[config.mk]
export PLATFORM = asap7
export DESIGN_NAME = seq_player
export DESIGN_NICKNAME = d
export VERILOG_FILES = /design/src/rtl/seq_player.sv
export SDC_FILE = /design/constraint.sdc
export NUM_CORES = 1
export LEC_CHECK = 0
export BUFFER_PORTS_ARGS = -buffer_cell BUFx4_ASAP7_75t_R
export CAP_MARGIN = 20
export CORE_AREA = 1.5 1.5 11.2 11.4
export CORNER = BC
export CTS_CLUSTER_SIZE = 30
export DETAILED_ROUTE_END_ITERATION = 10
export DIE_AREA = 0 0 12.7 12.9
export HOLD_SLACK_MARGIN = 12.0
export PLACE_DENSITY = 0.58
export RECOVER_POWER = 25
export SYNTH_ARGS = -nofsm -noshare
export SYNTH_HDL_FRONTEND = slang
export SYNTH_SLANG_ARGS = --single-unit
[constraint.sdc]
# times in ps, capacitances in fF
create_clock -name clock -period 270 [get_ports clock]
set_clock_uncertainty 5 [all_clocks]
set_input_delay 54 -clock clock [delete_from_list [all_inputs] [get_ports clock]]
set_output_delay 54 -clock clock [all_outputs]
set_load 5 [all_outputs]
[src/rtl/seq_player.sv]
// Colour-sequence player: plays nivel+1 colours from an external ROM, then checks the player's
// presses. Optional build macro SEQ_TIMEOUT_EN adds an ESPERA response timeout (TEMPO_LIMITE).
module seq_player #(
  parameter int unsigned TEMPO_LED    = 25000000,
  parameter int unsigned TEMPO_PAUSA  = 12500000,
  parameter int unsigned TEMPO_LIMITE = 250000000
) (
  input  logic       clock,
  input  logic       reset_n,
  input  logic       iniciar,
  input  logic [3:0] nivel,
  input  logic [3:0] botoes,
  input  logic [3:0] saida_rom,
  output logic [3:0] address,
  output logic [3:0] leds,
  output logic       ocupado,
  output logic       aguardando,
  output logic       acerto,
  output logic       erro
);

  if (TEMPO_LED < 1 || TEMPO_LED > 32'h03ff_ffff) begin : g_bad_tempo_led
    $fatal(1, "TEMPO_LED out of range");
  end
  if (TEMPO_PAUSA < 1 || TEMPO_PAUSA > 32'h03ff_ffff) begin : g_bad_tempo_pausa
    $fatal(1, "TEMPO_PAUSA out of range");
  end
  if (TEMPO_LIMITE < 1) begin : g_bad_tempo_limite
    $fatal(1, "TEMPO_LIMITE out of range");
  end

  localparam logic [25:0] LedLast   = 26'(TEMPO_LED - 1);
  localparam logic [25:0] PausaLast = 26'(TEMPO_PAUSA - 1);

  typedef enum logic [2:0] {
    StIdle,
    StMostra,
    StPausa,
    StEspera,
    StAcerto,
    StErro
  } state_e;

  state_e      state_q, state_d;
  logic [3:0]  idx_q, idx_d;
  logic [3:0]  nivel_q, nivel_d;
  logic [25:0] timer_q, timer_d;
  logic        acerto_q, erro_q;

`ifdef SEQ_TIMEOUT_EN
  localparam int unsigned LimW = $clog2(TEMPO_LIMITE + 1);
  localparam logic [LimW-1:0] LimLast = LimW'(TEMPO_LIMITE - 1);

  logic [LimW-1:0] lim_q, lim_d;

  always_ff @(posedge clock or negedge reset_n) begin
    if (!reset_n) begin
      lim_q <= '0;
    end else begin
      lim_q <= lim_d;
    end
  end
`endif

  always_ff @(posedge clock or negedge reset_n) begin
    if (!reset_n) begin
      state_q  <= StIdle;
      idx_q    <= '0;
      nivel_q  <= '0;
      timer_q  <= '0;
      acerto_q <= 1'b0;
      erro_q   <= 1'b0;
    end else begin
      state_q  <= state_d;
      idx_q    <= idx_d;
      nivel_q  <= nivel_d;
      timer_q  <= timer_d;
      acerto_q <= (state_d == StAcerto);
      erro_q   <= (state_d == StErro);
    end
  end

  always_comb begin
    state_d = state_q;
    idx_d   = idx_q;
    nivel_d = nivel_q;
    timer_d = timer_q;
`ifdef SEQ_TIMEOUT_EN
    lim_d   = lim_q;
`endif
    unique case (state_q)
      StIdle: begin
        idx_d   = '0;
        timer_d = '0;
        if (iniciar) begin
          nivel_d = nivel;
          state_d = StMostra;
        end
      end
      StMostra: begin
        if (timer_q == LedLast) begin
          timer_d = '0;
          state_d = StPausa;
        end else begin
          timer_d = timer_q + 26'd1;
        end
      end
      StPausa: begin
        if (timer_q == PausaLast) begin
          timer_d = '0;
          if (idx_q == nivel_q) begin
            idx_d   = '0;
            state_d = StEspera;
`ifdef SEQ_TIMEOUT_EN
            lim_d   = '0;
`endif
          end else begin
            idx_d   = idx_q + 4'd1;
            state_d = StMostra;
          end
        end else begin
          timer_d = timer_q + 26'd1;
        end
      end
      StEspera: begin
        if (botoes == 4'b0000) begin
`ifdef SEQ_TIMEOUT_EN
          if (lim_q == LimLast) begin
            state_d = StErro;
          end else begin
            lim_d = lim_q + 1'b1;
          end
`endif
        end else if (botoes == saida_rom) begin
`ifdef SEQ_TIMEOUT_EN
          lim_d = '0;
`endif
          // Last step matched: the whole sequence was reproduced.
          if (idx_q == nivel_q) begin
            state_d = StAcerto;
          end else begin
            idx_d = idx_q + 4'd1;
          end
        end else begin
          state_d = StErro;
        end
      end
      StAcerto, StErro: begin
        idx_d   = '0;
        timer_d = '0;
        state_d = StIdle;
      end
      default: begin
        idx_d   = '0;
        timer_d = '0;
        state_d = StIdle;
      end
    endcase
  end

  always_comb begin
    address    = idx_q;
    leds       = (state_q == StMostra) ? saida_rom : 4'b0000;
    ocupado    = (state_q != StIdle);
    aguardando = (state_q == StEspera);
    acerto     = acerto_q;
    erro       = erro_q;
  end

endmodule
* Yosys cells after proc, flatten, opt, wreduce, memory -nomap -nowiden *
Cells that the tools add are included.

word-level totals
  register bits after elaboration = 39
  input bits = 15
  output and inout port bits = 12
  logic and storage cells = 45

operators by class
  add/sub/neg operators = 2
  equality and inequality tests = 13
  mux-type cells = 18
  bitwise logic cells = 1
  reduce and logical (&&, ||, !) cells = 5

operator list
  kind                     count
  $pmux W26 S3             1
  $mux W26                 2
  $add A26 B1 Y26 const B  1
  $eq A26 B24 Y1 const B   1
  $eq A26 B25 Y1 const B   1
  $mux W4                  6
  $mux W3                  6
  $pmux W3 S4              1
  $pmux W4 S3              1
  $eq A4 B4 Y1             2
  $eq A3 B2 Y1 const B     2
  $eq A3 B3 Y1 const B     2
  $ne A2 B2 Y1 const B     3
  $reduce_and A5 Y1        1
  $add A4 B1 Y4 const B    1
  $logic_not A4 Y1         1
  $eq A3 B1 Y1 const B     1
  $logic_not A3 Y1         1
  $reduce_bool A3 Y1       1
  $mux W2                  1
  $ne A2 B1 Y1 const B     1
  $reduce_and A2 Y1        1
  $not A1 Y1               1

* Depth between registers and ports, before layout *
Gate-level depths: netlist (run 1).

  word-level depth = 6
  mapped depth = 7

* Worst setup path before layout (run 1) *
OpenSTA, ideal clock, no wires.

  path type = register -> register
  start = register timer_q[0]
  end = register timer_q[8]
  setup time = 14.5 ps
  arrival time = 202.9 ps
  path slack = 47.6 ps
  stages on the path, launching flop included = 7
  period minus slack after synthesis = 222.4 ps
  cells stage by stage = DFFASRHQNx1 > OR4x1 > AO31x2 > BUFx3 > OR4x1 > XOR2x2 > AND2x4

on the way
  cells in the longest elaborated chain, start to end = 3

RTL lines
  item                                           RTL line  source
  start, declared                                47        logic [25:0] timer_q, timer_d;
  start signal, assigned                         77        timer_q <= timer_d;
  $add A26 B1 Y26, or another cell as far along  105, 122
  $mux W26 (on tied branches)                    109, 101
  $pmux W26 S3 *                                 91        unique case (state_q)

Mark *: on every way between the ends. The rest lies on a longest branch, timed or not.
A chain may end at the register's enable or synchronous reset.

* Worst setup path in the final report (run 1) *
  start = register state_q[0]
  end = output leds[0]

on the way
  cells in the longest elaborated chain, start to end = 2

RTL lines
  item                    RTL line  source
  start, declared         44        state_e state_q, state_d;
  start signal, assigned  67        state_q <= StIdle;
  start signal, assigned  74        state_q <= state_d;
  $eq A3 B1 Y1            163       leds = (state_q == StMostra) ? saida_rom : 4'b0000;
  $mux W4                 163
  end, declared           15        output logic [3:0] leds,

Every way passes these cells.

==> impl_metrics.tcl, run 1 <==
set metrics [dict create \
    cts.sinks 39 \
    critical_path.top_delay_family "simple AND/OR/NAND/NOR gates" \
    ios 27 \
    placed_cells 386 \
    core-area_um2 93.95 \
    report.final.hold_viol_count 0 \
    reg2reg_depth 5 \
    cts_hold_buf 0 \
    grt_usage 0.05152 \
    vias_per_cell 6.537 \
    ys_seq_area_frac 0.4021 \
    syn-cell-area_um2 36.77 \
    clkLatencyLatePin_ps 39 \
    cp-start-kind "flip-flop" \
    period_needed_ps 257.1 \
    port_buffers 26 \
    finalWirelength_um 691 \
    final_cell_area_um2 43.33 \
    root_buffer "BUFx2" \
    cts_tree "built" \
    hold_depth 2 \
    async_flop_share 1.000 \
    arrival_ps 198 \
    area_delta_synth_final_pct 17.84 \
    r2r_start "timer_q[1]" \
    wire_per_inst_um 1.758 \
    grt_max_degree 40 \
    row_count 36 \
    crit_chain "INVx1 -> AND3x1 -> AND2x2 -> BUFx4" \
    nets 336 \
    end_kind "output pin" \
    die_w_um 12.70 \
    antenna_cells 0 \
    stdcell_count 393 \
    clockBufferDepth 2 \
    outcome "complete, no violations" \
    finalCritPeriodShare 0.9523 \
    num_vias 2569 \
    drt-initial-drc-count 59 \
    cp_max_fo 10 \
    grt_pass1_vias 2354 \
    cts_max_level 2 \
    initial_utilization 0.3914 \
    cp.required_ps 211 \
    rsz0062_at_grt "no" \
    rr_endpoint "timer_q[22]" \
    cts_buffers 5 \
    max_cap_violations 0 \
    tns_ps 0 \
    grt-ovfl-total 0 \
    min_path_type "in -> reg" \
    fmax_mhz 3889 \
    layout-drive-gt1-share 0.3053 \
    drcViolationCount 0 \
    hp-start "nivel[3]" \
    postPlaceCellArea_um2 42.59 \
    dp_hpwl_um 524.7 \
    die_height_um 12.90 \
    antenna_left 0 \
    grt_pass1_wl_um 1117 \
    die-area_um2 163.8 \
    reg2reg_slack_ps 32 \
    synthDistinctLibCells 32 \
    routabilityCongestion 0.4977 \
    cts.clk_slew.worst_paths_ps 26 \
    fin_total_pwr_mw 0.2974 \
    cp_slowest_stage_delay_ps 49 \
    synth.ff_latch_count 39 \
    synthFlopType "DFFASRHQNx1" \
    post-cts-setup-buffers 0 \
    drt_pass1_iterations 3 \
    synthCells 255 \
    cpMaxStageDelayCell "DFFASRHQNx1" \
    p_per_area_nw_per_um2 6864 \
    path_depth 4 \
    cp_num_buf_inv 2 \
    setup_viol 0 \
    tightest_slew_ps 133.9 \
    syn_avg_cell_area_um2 0.1442 \
    power.leakage_nw 23.57 \
    synth-warning-count 1 \
    crit_type "reg -> out" \
    post_cts_resized 0 \
    timing.final.max_slew_violations 0 \
    ir_drop_v 0.003317 \
    crit_start "state_q[0]" \
    relSlewSlack 0.5815 \
    min_to "nivel_q[3]" \
    final_util 0.4612 \
]
worst max-delay path by stage:
stage,to,slack [ps]
2_1_floorplan,timer_q[8],48
3_3_place_gp,timer_q[20],39
3_5_place_dp,timer_q[21],37
4_1_cts,leds[0],12
5_1_grt,leds[0],5
6_report,leds[0],13
kinds of logic (layout without fill, tap and decap cells):
kind of cell / count (synthesis) / in the layout / share of synthesized area
compound gates: 36 / 36 / 0.1388
flops: 39 / 39 / 0.4021
buf+inv: 39 / 67 / 0.06384
xor+xnor: 16 / 16 / 0.06979
simple gates: 124 / 124 / 0.3243
other cells: 1 / 39 / 0.001190
cell usage after synthesis (all sizes together) (6+ instances only):
| cell type | number | share of area |
|---|---|---|
| INV | 28 | 0.033 |
| AND3 | 27 | 0.065 |
| AND2 | 12 | 0.030 |
| XOR2 | 11 | 0.048 |
| NOR2 | 6 | 0.014 |
| AO21 | 7 | 0.017 |
| AO31 | 6 | 0.038 |
| OAI21 | 8 | 0.025 |
| OR5 | 6 | 0.019 |
| NAND2 | 15 | 0.036 |
| DFFASRHQN | 39 | 0.40 |
| OR3 | 17 | 0.040 |
| BUF | 11 | 0.031 |
| OR4 | 21 | 0.059 |
| OR2 | 12 | 0.031 |
through the flow:
| step | hold WS [ps] | worst slack, ps |
|---|---|---|
| 2_1_floorplan | 32.10 | 47.61 |
| 3_3_place_gp | 45.57 | 38.81 |
| 3_5_place_dp | 44.91 | 36.78 |
| 4_1_cts | 20.34 | 11.75 |
| 5_1_grt | 21.86 | 4.851 |
| 6_report | 24.74 | 12.87 |
sequential cells by signal, summed over array words and instances, names as in the netlist:
register  cells
state_q       3
nivel_q       4
erro          1
acerto        1
timer_q      26
address       4
layout by cell type, fill, tap and decap left out:
cell type    count
NOR3x1           4
OA31x2           4
NOR2x1           6
OAI21x1          8
AO221x1          1
AND2x2          11
OA211x2          5
OR4x2            1
OR2x2           11
XNOR2x2          5
AND5x1           1
TIEHIx1         39
AND3x2           1
BUFx4           25
AO32x1           3
OR4x1           20
DFFASRHQNx1     39
OA21x2           2
BUFx3            6
AND3x1          26
NAND3x1          1
AND2x4           1
INVx1           28
BUFx2            6
OR2x6            1
AO21x1           7
XOR2x2          11
OR5x1            6
BUFx8            1
NAND2x1         15
OR3x1           17
AND4x1           2
BUFx12           1
AO31x2           6
power by group:
| part | internal (mW) | leakage [nW] | switching (mW) |
|---|---|---|---|
| Clock | 0.0666 | 0.598 | 0.0696 |
| Combinational | 0.0127 | 18.8 | 0.0160 |
| Sequential | 0.133 | 4.17 | 0 |
| Total | 0.212 | 23.6 | 0.0856 |
area by class of cell:
cell class                 count  area [µm²]
fill                         497       50.62
multi-input combinational    176       19.60
sequential                    39       14.78
timing repair buffer          32       3.149
tap                           72       2.100
tie                           39       1.706
inverter                      28       1.225
clock buffer                   7      0.7727
layer usage:
metal | part of all wire | global-route usage | routed length, µm | vias to the layer above
M5 | 0.019 | 0.01225 | 13 | 0
M6 | 0 | 0 | 0 | 0
M7 | 0 | 0 | 0 | -
M4 | 0.065 | 0.01365 | 45 | 10
M2 | 0.42 | 0.1199 | 293 | 1458
M1 | - | - | - | 991
M3 | 0.49 | 0.1042 | 338 | 110
Note: power is estimated with default switching activity, not from simulation.
==> run 2: changes to the inputs <==
--- a/config.mk
+++ b/config.mk
@@ -7,13 +7,13 @@
 export LEC_CHECK = 0
 export BUFFER_PORTS_ARGS = -buffer_cell BUFx4_ASAP7_75t_R
 export CAP_MARGIN = 20
-export CORE_AREA = 1.5 1.5 11.2 11.4
+export CORE_AREA = 1.5 1.5 9.5 9.7
 export CORNER = BC
 export CTS_CLUSTER_SIZE = 30
 export DETAILED_ROUTE_END_ITERATION = 10
-export DIE_AREA = 0 0 12.7 12.9
+export DIE_AREA = 0 0 11 11.2
 export HOLD_SLACK_MARGIN = 12.0
-export PLACE_DENSITY = 0.58
+export PLACE_DENSITY = 0.79
 export RECOVER_POWER = 25
 export SYNTH_ARGS = -nofsm -noshare
 export SYNTH_HDL_FRONTEND = slang
==> run 2 against run 1 <==
Against the previous run:
- hold slack gained 0.69 ps
- combinational power barely moved
- design area down 0.77%
==> impl_metrics.tcl, run 2 (same netlist as run 1, synthesis figures left out) <==
set metrics [dict create \
    crit_type "reg -> out" \
    cp-start-kind "flip-flop" \
    max_cap_violations 0 \
    layout-drive-gt1-share 0.3075 \
    dr_wl_m4_um 53 \
    crit_end "aguardando" \
    port_buffers 26 \
    arrival_ps 204 \
    grt.m3_usage 0.1526 \
    hp-start "nivel[1]" \
    dr_wl_m3_um 358 \
    busiest_layer "M3" \
    stdcell_count 380 \
    reg2reg_slack_ps 26 \
    die-area_um2 123.2 \
    clkLatencyLatePin_ps 39 \
    use_m4 0.01679 \
    post-cts-setup-buffers 0 \
    antenna_left 0 \
    nets 336 \
    cts_tree "built" \
    drcViolationCount 0 \
    rr_endpoint "timer_q[22]" \
    timing.final.max_slew_violations 0 \
    power.leakage_nw 23.67 \
    drt_pass1_iterations 3 \
    row_count 29 \
    p_per_area_nw_per_um2 7059 \
    cts.sinks 39 \
    clockBufferDepth 2 \
    setup_viol 0 \
    die_w_um 11 \
    finalCritPeriodShare 0.9733 \
    finalWirelength_um 662 \
    fmax_mhz 3805 \
    drt-initial-drc-count 102 \
    dp_hpwl_um 502.6 \
    tightest_slew_ps 129.4 \
    period_needed_ps 262.8 \
    fin_total_pwr_mw 0.3035 \
    antenna_cells 0 \
    ir_drop_v 0.002083 \
    grtUsagem2 0.1353 \
    cp_max_fo 13 \
    cts_hold_buf 0 \
    largest_reg_flops 26 \
    grt_pass1_wl_um 1101 \
    relSlewSlack 0.5956 \
    initial_utilization 0.5916 \
    crit_start "state_q[1]" \
    wire_per_inst_um 1.742 \
    placed_cells 372 \
    grt-ovfl-total 0 \
    mostFrequentLayoutCells "39 x DFFASRHQNx1, 39 x TIEHIx1, 28 x INVx1, 26 x AND3x1, 25 x BUFx4" \
    tns_ps 0 \
    cp.required_ps 211 \
    rsz0062_at_grt "no" \
    post_cts_resized 0 \
    report.final.hold_viol_count 0 \
    cts.clk_slew.worst_paths_ps 26 \
    die_height_um 11.20 \
    cts_max_level 2 \
    outcome "complete, no violations" \
    routabilityCongestion 0.5035 \
    r2r_start "timer_q[1]" \
    reg2reg_depth 5 \
    num_vias 2604 \
    grt_usage 0.06689 \
    area_delta_synth_final_pct 16.93 \
    cts_buffers 5 \
    grt_pass1_vias 2489 \
    ios 27 \
    wl_m2_um 233 \
    end_kind "output pin" \
    vias_per_cell 6.853 \
    grt_max_degree 40 \
    root_buffer "BUFx2" \
    core-area_um2 62.15 \
    min_path_type "in -> reg" \
    top_register "timer_q" \
]
## run 2: cell count changes in the layout (fill, tap and decap cells not counted), sizes merged
cell | previous run | this run
INV | 28 | 29
## run 2: layout make-up
| class | instances | area, µm² |
|---|---|---|
| clock buffers | 7 | 0.7727 |
| inverters | 28 | 1.225 |
| tie cells | 39 | 1.706 |
| multi-input cells | 176 | 19.60 |
| fillers | 335 | 19.16 |
| clock inverters | 1 | 0.07290 |
| flip-flops and latches | 39 | 14.78 |
| well taps | 58 | 1.691 |
| repair buffers | 32 | 3.149 |
## run 2: worst min path at each step
stage                      end  slack [ps]  cells past startpoint
floorplan               acerto          32                      0
CTS                 timer_q[8]          18                      1
global route        nivel_q[1]          23                      2
detailed placement  timer_q[3]          44                      2
finish              nivel_q[1]          25                      2
global placement    timer_q[3]          44                      2
## run 2: routing by layer
| metal | up-vias | share of wire |
|---|---|---|
| M1 | 992 | - |
| M2 | 1439 | 0.35 |
| M3 | 150 | 0.54 |
| M4 | 23 | 0.080 |
| M5 | 0 | 0.024 |
| M6 | 0 | 0 |
| M7 | - | 0 |
## run 2: power breakdown
group	switching [mW]	internal, mW
sequential	0	0.133
clock	0.0735	0.0688
combinational	0.0160	0.0127
total	0.0895	0.214
## run 2: worst max-delay path: stages, from the launching register on
cell	delay [ps]
DFFASRHQNx1	54
INVx1	23
AND3x1	49
BUFx4	35
## run 2: per-stage QoR
step / instance area [µm²] / util / hold slack, ps / setup slack, ps
3_5_place_dp: 42.18 / 0.6786 / 44.44 / 34.83
2_1_floorplan: 38.43 / - / 32.10 / 47.61
5_1_grt: 43.00 / 0.6918 / 22.68 / 0.6640
4_1_cts: 43.03 / 0.6922 / 18.31 / 9.633
6_report: 43.00 / 0.6918 / 25.42 / 7.215
3_3_place_gp: 42.18 / 0.6786 / 44.41 / 35.57
==> run 3: changes to the inputs <==
--- a/config.mk
+++ b/config.mk
@@ -5,13 +5,14 @@
 export SDC_FILE = /design/constraint.sdc
 export NUM_CORES = 1
 export LEC_CHECK = 0
+export ABC_AREA = 1
 export BUFFER_PORTS_ARGS = -buffer_cell BUFx4_ASAP7_75t_R
 export CAP_MARGIN = 20
-export CORE_AREA = 1.5 1.5 9.5 9.7
+export CORE_AREA = 1.5 1.5 10.3 10.5
 export CORNER = BC
 export CTS_CLUSTER_SIZE = 30
 export DETAILED_ROUTE_END_ITERATION = 10
-export DIE_AREA = 0 0 11 11.2
+export DIE_AREA = 0 0 11.8 12
 export HOLD_SLACK_MARGIN = 12.0
 export PLACE_DENSITY = 0.79
 export RECOVER_POWER = 25
==> run 3 against run 2 <==
Against the previous run:
- area after synthesis is 23% higher
- sequential share of layout area is 6.0 points lower
- die area increased by 15%
- clock power is 23% higher
- total power rose by 110%
- register-to-register slack worse by 3 ps
- worst setup slack better by 12 ps
==> impl_metrics.tcl, run 3 <==
set metrics [dict create \
    syn-cell-area_um2 45.13 \
    min_to "nivel_q[1]" \
    synth_top_area_cell "DFFASRHQNx1" \
    fillers 429 \
    cp_slowest_stage_delay_ps 62 \
    row_count 32 \
    pre_cts_ws_ps 30.93 \
    area_delta_synth_final_pct 15.51 \
    tightest_slew_ps 131.7 \
    grt_usage 0.07300 \
    core-area_um2 75.58 \
    grt-ovfl-total 0 \
    arrival_ps 192 \
    cp.required_ps 211 \
    finalWorstSetupSlack_ps 19.21 \
    cp-start-kind "flip-flop" \
    clockBufferDepth 2 \
    synthCells 340 \
    drt_pass1_iterations 2 \
    period_needed_ps 250.8 \
    synth_area_leaders "DFFASRHQNx1 33%, NAND2x1 11%, NOR2x1 11%, NAND3x1 5.0%, XOR2x2 5.0%" \
    r2r_start "timer_q[0]" \
    hp-start "nivel[1]" \
    cpMaxStageDelayCell "DFFASRHQNx1" \
    cts_tree "built" \
    syn_avg_cell_area_um2 0.1327 \
    nets 425 \
    cp_max_fo 7 \
    rsz0062_at_grt "no" \
    finalWirelength_um 821 \
    report.final.hold_viol_count 0 \
    antenna_cells 0 \
    num_vias 2993 \
    p_per_area_nw_per_um2 12310 \
    synthFlopType "DFFASRHQNx1" \
    hold_depth 2 \
    relSlewSlack 0.5886 \
    rr_endpoint "timer_q[16]" \
    die_height_um 12 \
    setup_viol 0 \
    grt_pass1_vias 2817 \
    initial_utilization 0.5970 \
    antenna_left 0 \
    timing.final.max_slew_violations 0 \
    cts_hold_buf 0 \
    outcome "complete, no violations" \
    yosys.area.top_type_share 0.3276 \
    grt_max_degree 40 \
    drt-initial-drc-count 71 \
    tns_ps 0 \
    multi_input_area_um2 27.41 \
    post_cts_resized 0 \
    port_buffers 26 \
    crit_chain "NOR3x1 -> BUFx3 -> BUFx4" \
    clkLatencyLatePin_ps 40 \
    post-cts-setup-buffers 0 \
    seqCellArea_um2 14.78 \
    async_flop_share 1.000 \
    vias_per_cell 6.301 \
    drcViolationCount 0 \
    ios 27 \
    top_register "timer_q" \
    synthDistinctLibCells 27 \
    cts.clk_slew.worst_paths_ps 29 \
    layout-drive-gt1-share 0.2238 \
    cts_max_level 2 \
    crit_type "reg -> out" \
    routabilityCongestion 0.6056 \
    die-area_um2 141.6 \
    synth.ff_latch_count 39 \
    max_cap_violations 0 \
    synthTopCellsByCount "55 x NAND2x1, 55 x NOR2x1, 41 x INVx1" \
    root_buffer "BUFx2" \
    grt_pass1_wl_um 1350 \
    finalCritPeriodShare 0.9289 \
    cts_buffers 5 \
    dp_hpwl_um 663.7 \
    mostFrequentLayoutCells "55 x NAND2x1, 55 x NOR2x1, 41 x INVx1, 39 x DFFASRHQNx1, 39 x TIEHIx1" \
    end_kind "output pin" \
    reg2reg_slack_ps 23 \
    reg2reg_depth 9 \
    synth-warning-count 1 \
    largest_reg_flops 26 \
    power.leakage_nw 26.92 \
    die_w_um 11.80 \
    fmax_mhz 3987 \
    ir_drop_v 0.003642 \
    cts.sinks 39 \
    ys_seq_area_frac 0.3276 \
    min_path_type "in -> reg" \
    wire_per_inst_um 1.728 \
]
==> run 3: worst max-delay path by stage <==
stage	cells after the start	slack, ps	startpoint	end
2_1_floorplan	9	43	timer_q[0]	timer_q[16]
3_3_place_gp	9	33	timer_q[0]	timer_q[16]
3_5_place_dp	9	31	timer_q[0]	timer_q[16]
4_1_cts	3	19	state_q[1]	aguardando
5_1_grt	3	12	state_q[1]	aguardando
6_report	3	19	state_q[1]	aguardando
==> run 3: layout make-up <==
type | instances | share of cell area
clock buffers | 8 | 0.02042
inverters | 44 | 0.03832
multi-input cells | 248 | 0.5259
flip-flops and latches | 39 | 0.2836
well taps | 64 | 0.03580
tie cells | 39 | 0.03273
repair buffers | 33 | 0.06322
==> run 3: where the power goes <==
group / total [mW] / internal (mW) / switching, mW
Sequential: 0.213 / 0.181 / 0.0322
Combinational: 0.255 / 0.113 / 0.143
Clock: 0.174 / 0.100 / 0.0736
Total: 0.642 / 0.393 / 0.248
==> run 3: cells by family after synthesis <==
family          Yosys count  synth area share
compound gates           44            0.1086
xor+xnor                 23           0.08174
buf+inv                  52           0.06397
flops                    39            0.3276
other cells               1         0.0009693
simple gates            181            0.4171
==> run 3: metal layers <==
metal,routed length [µm],global-route usage,share of wire
M2,315,0.1764,0.38
M4,80,0.01879,0.097
M7,0,0,0
M6,0,0,0
M3,403,0.1431,0.49
M5,21,0.01780,0.026
==> run 3: critical path: cells and delay by family (launching register included) <==
kind	cells	cell delay, ps
buffers and inverters	2	55
DFF	1	62
and+or+nand+nor	1	33
==> run 3: metrics by stage <==
stage | util | total power, mW | area, µm² | cells | hold slack [ps]
2_1_floorplan | - | 0.4340 | 46.79 | 378 | 32.10
3_3_place_gp | 0.6759 | 0.4710 | 51.09 | 467 | 42.53
3_5_place_dp | 0.6759 | 0.4723 | 51.09 | 467 | 43.59
4_1_cts | 0.6900 | 0.6438 | 52.15 | 475 | 18.68
5_1_grt | 0.6896 | 0.6637 | 52.12 | 475 | 20.59
6_report | 0.6896 | 0.6415 | 52.12 | 475 | 23.54
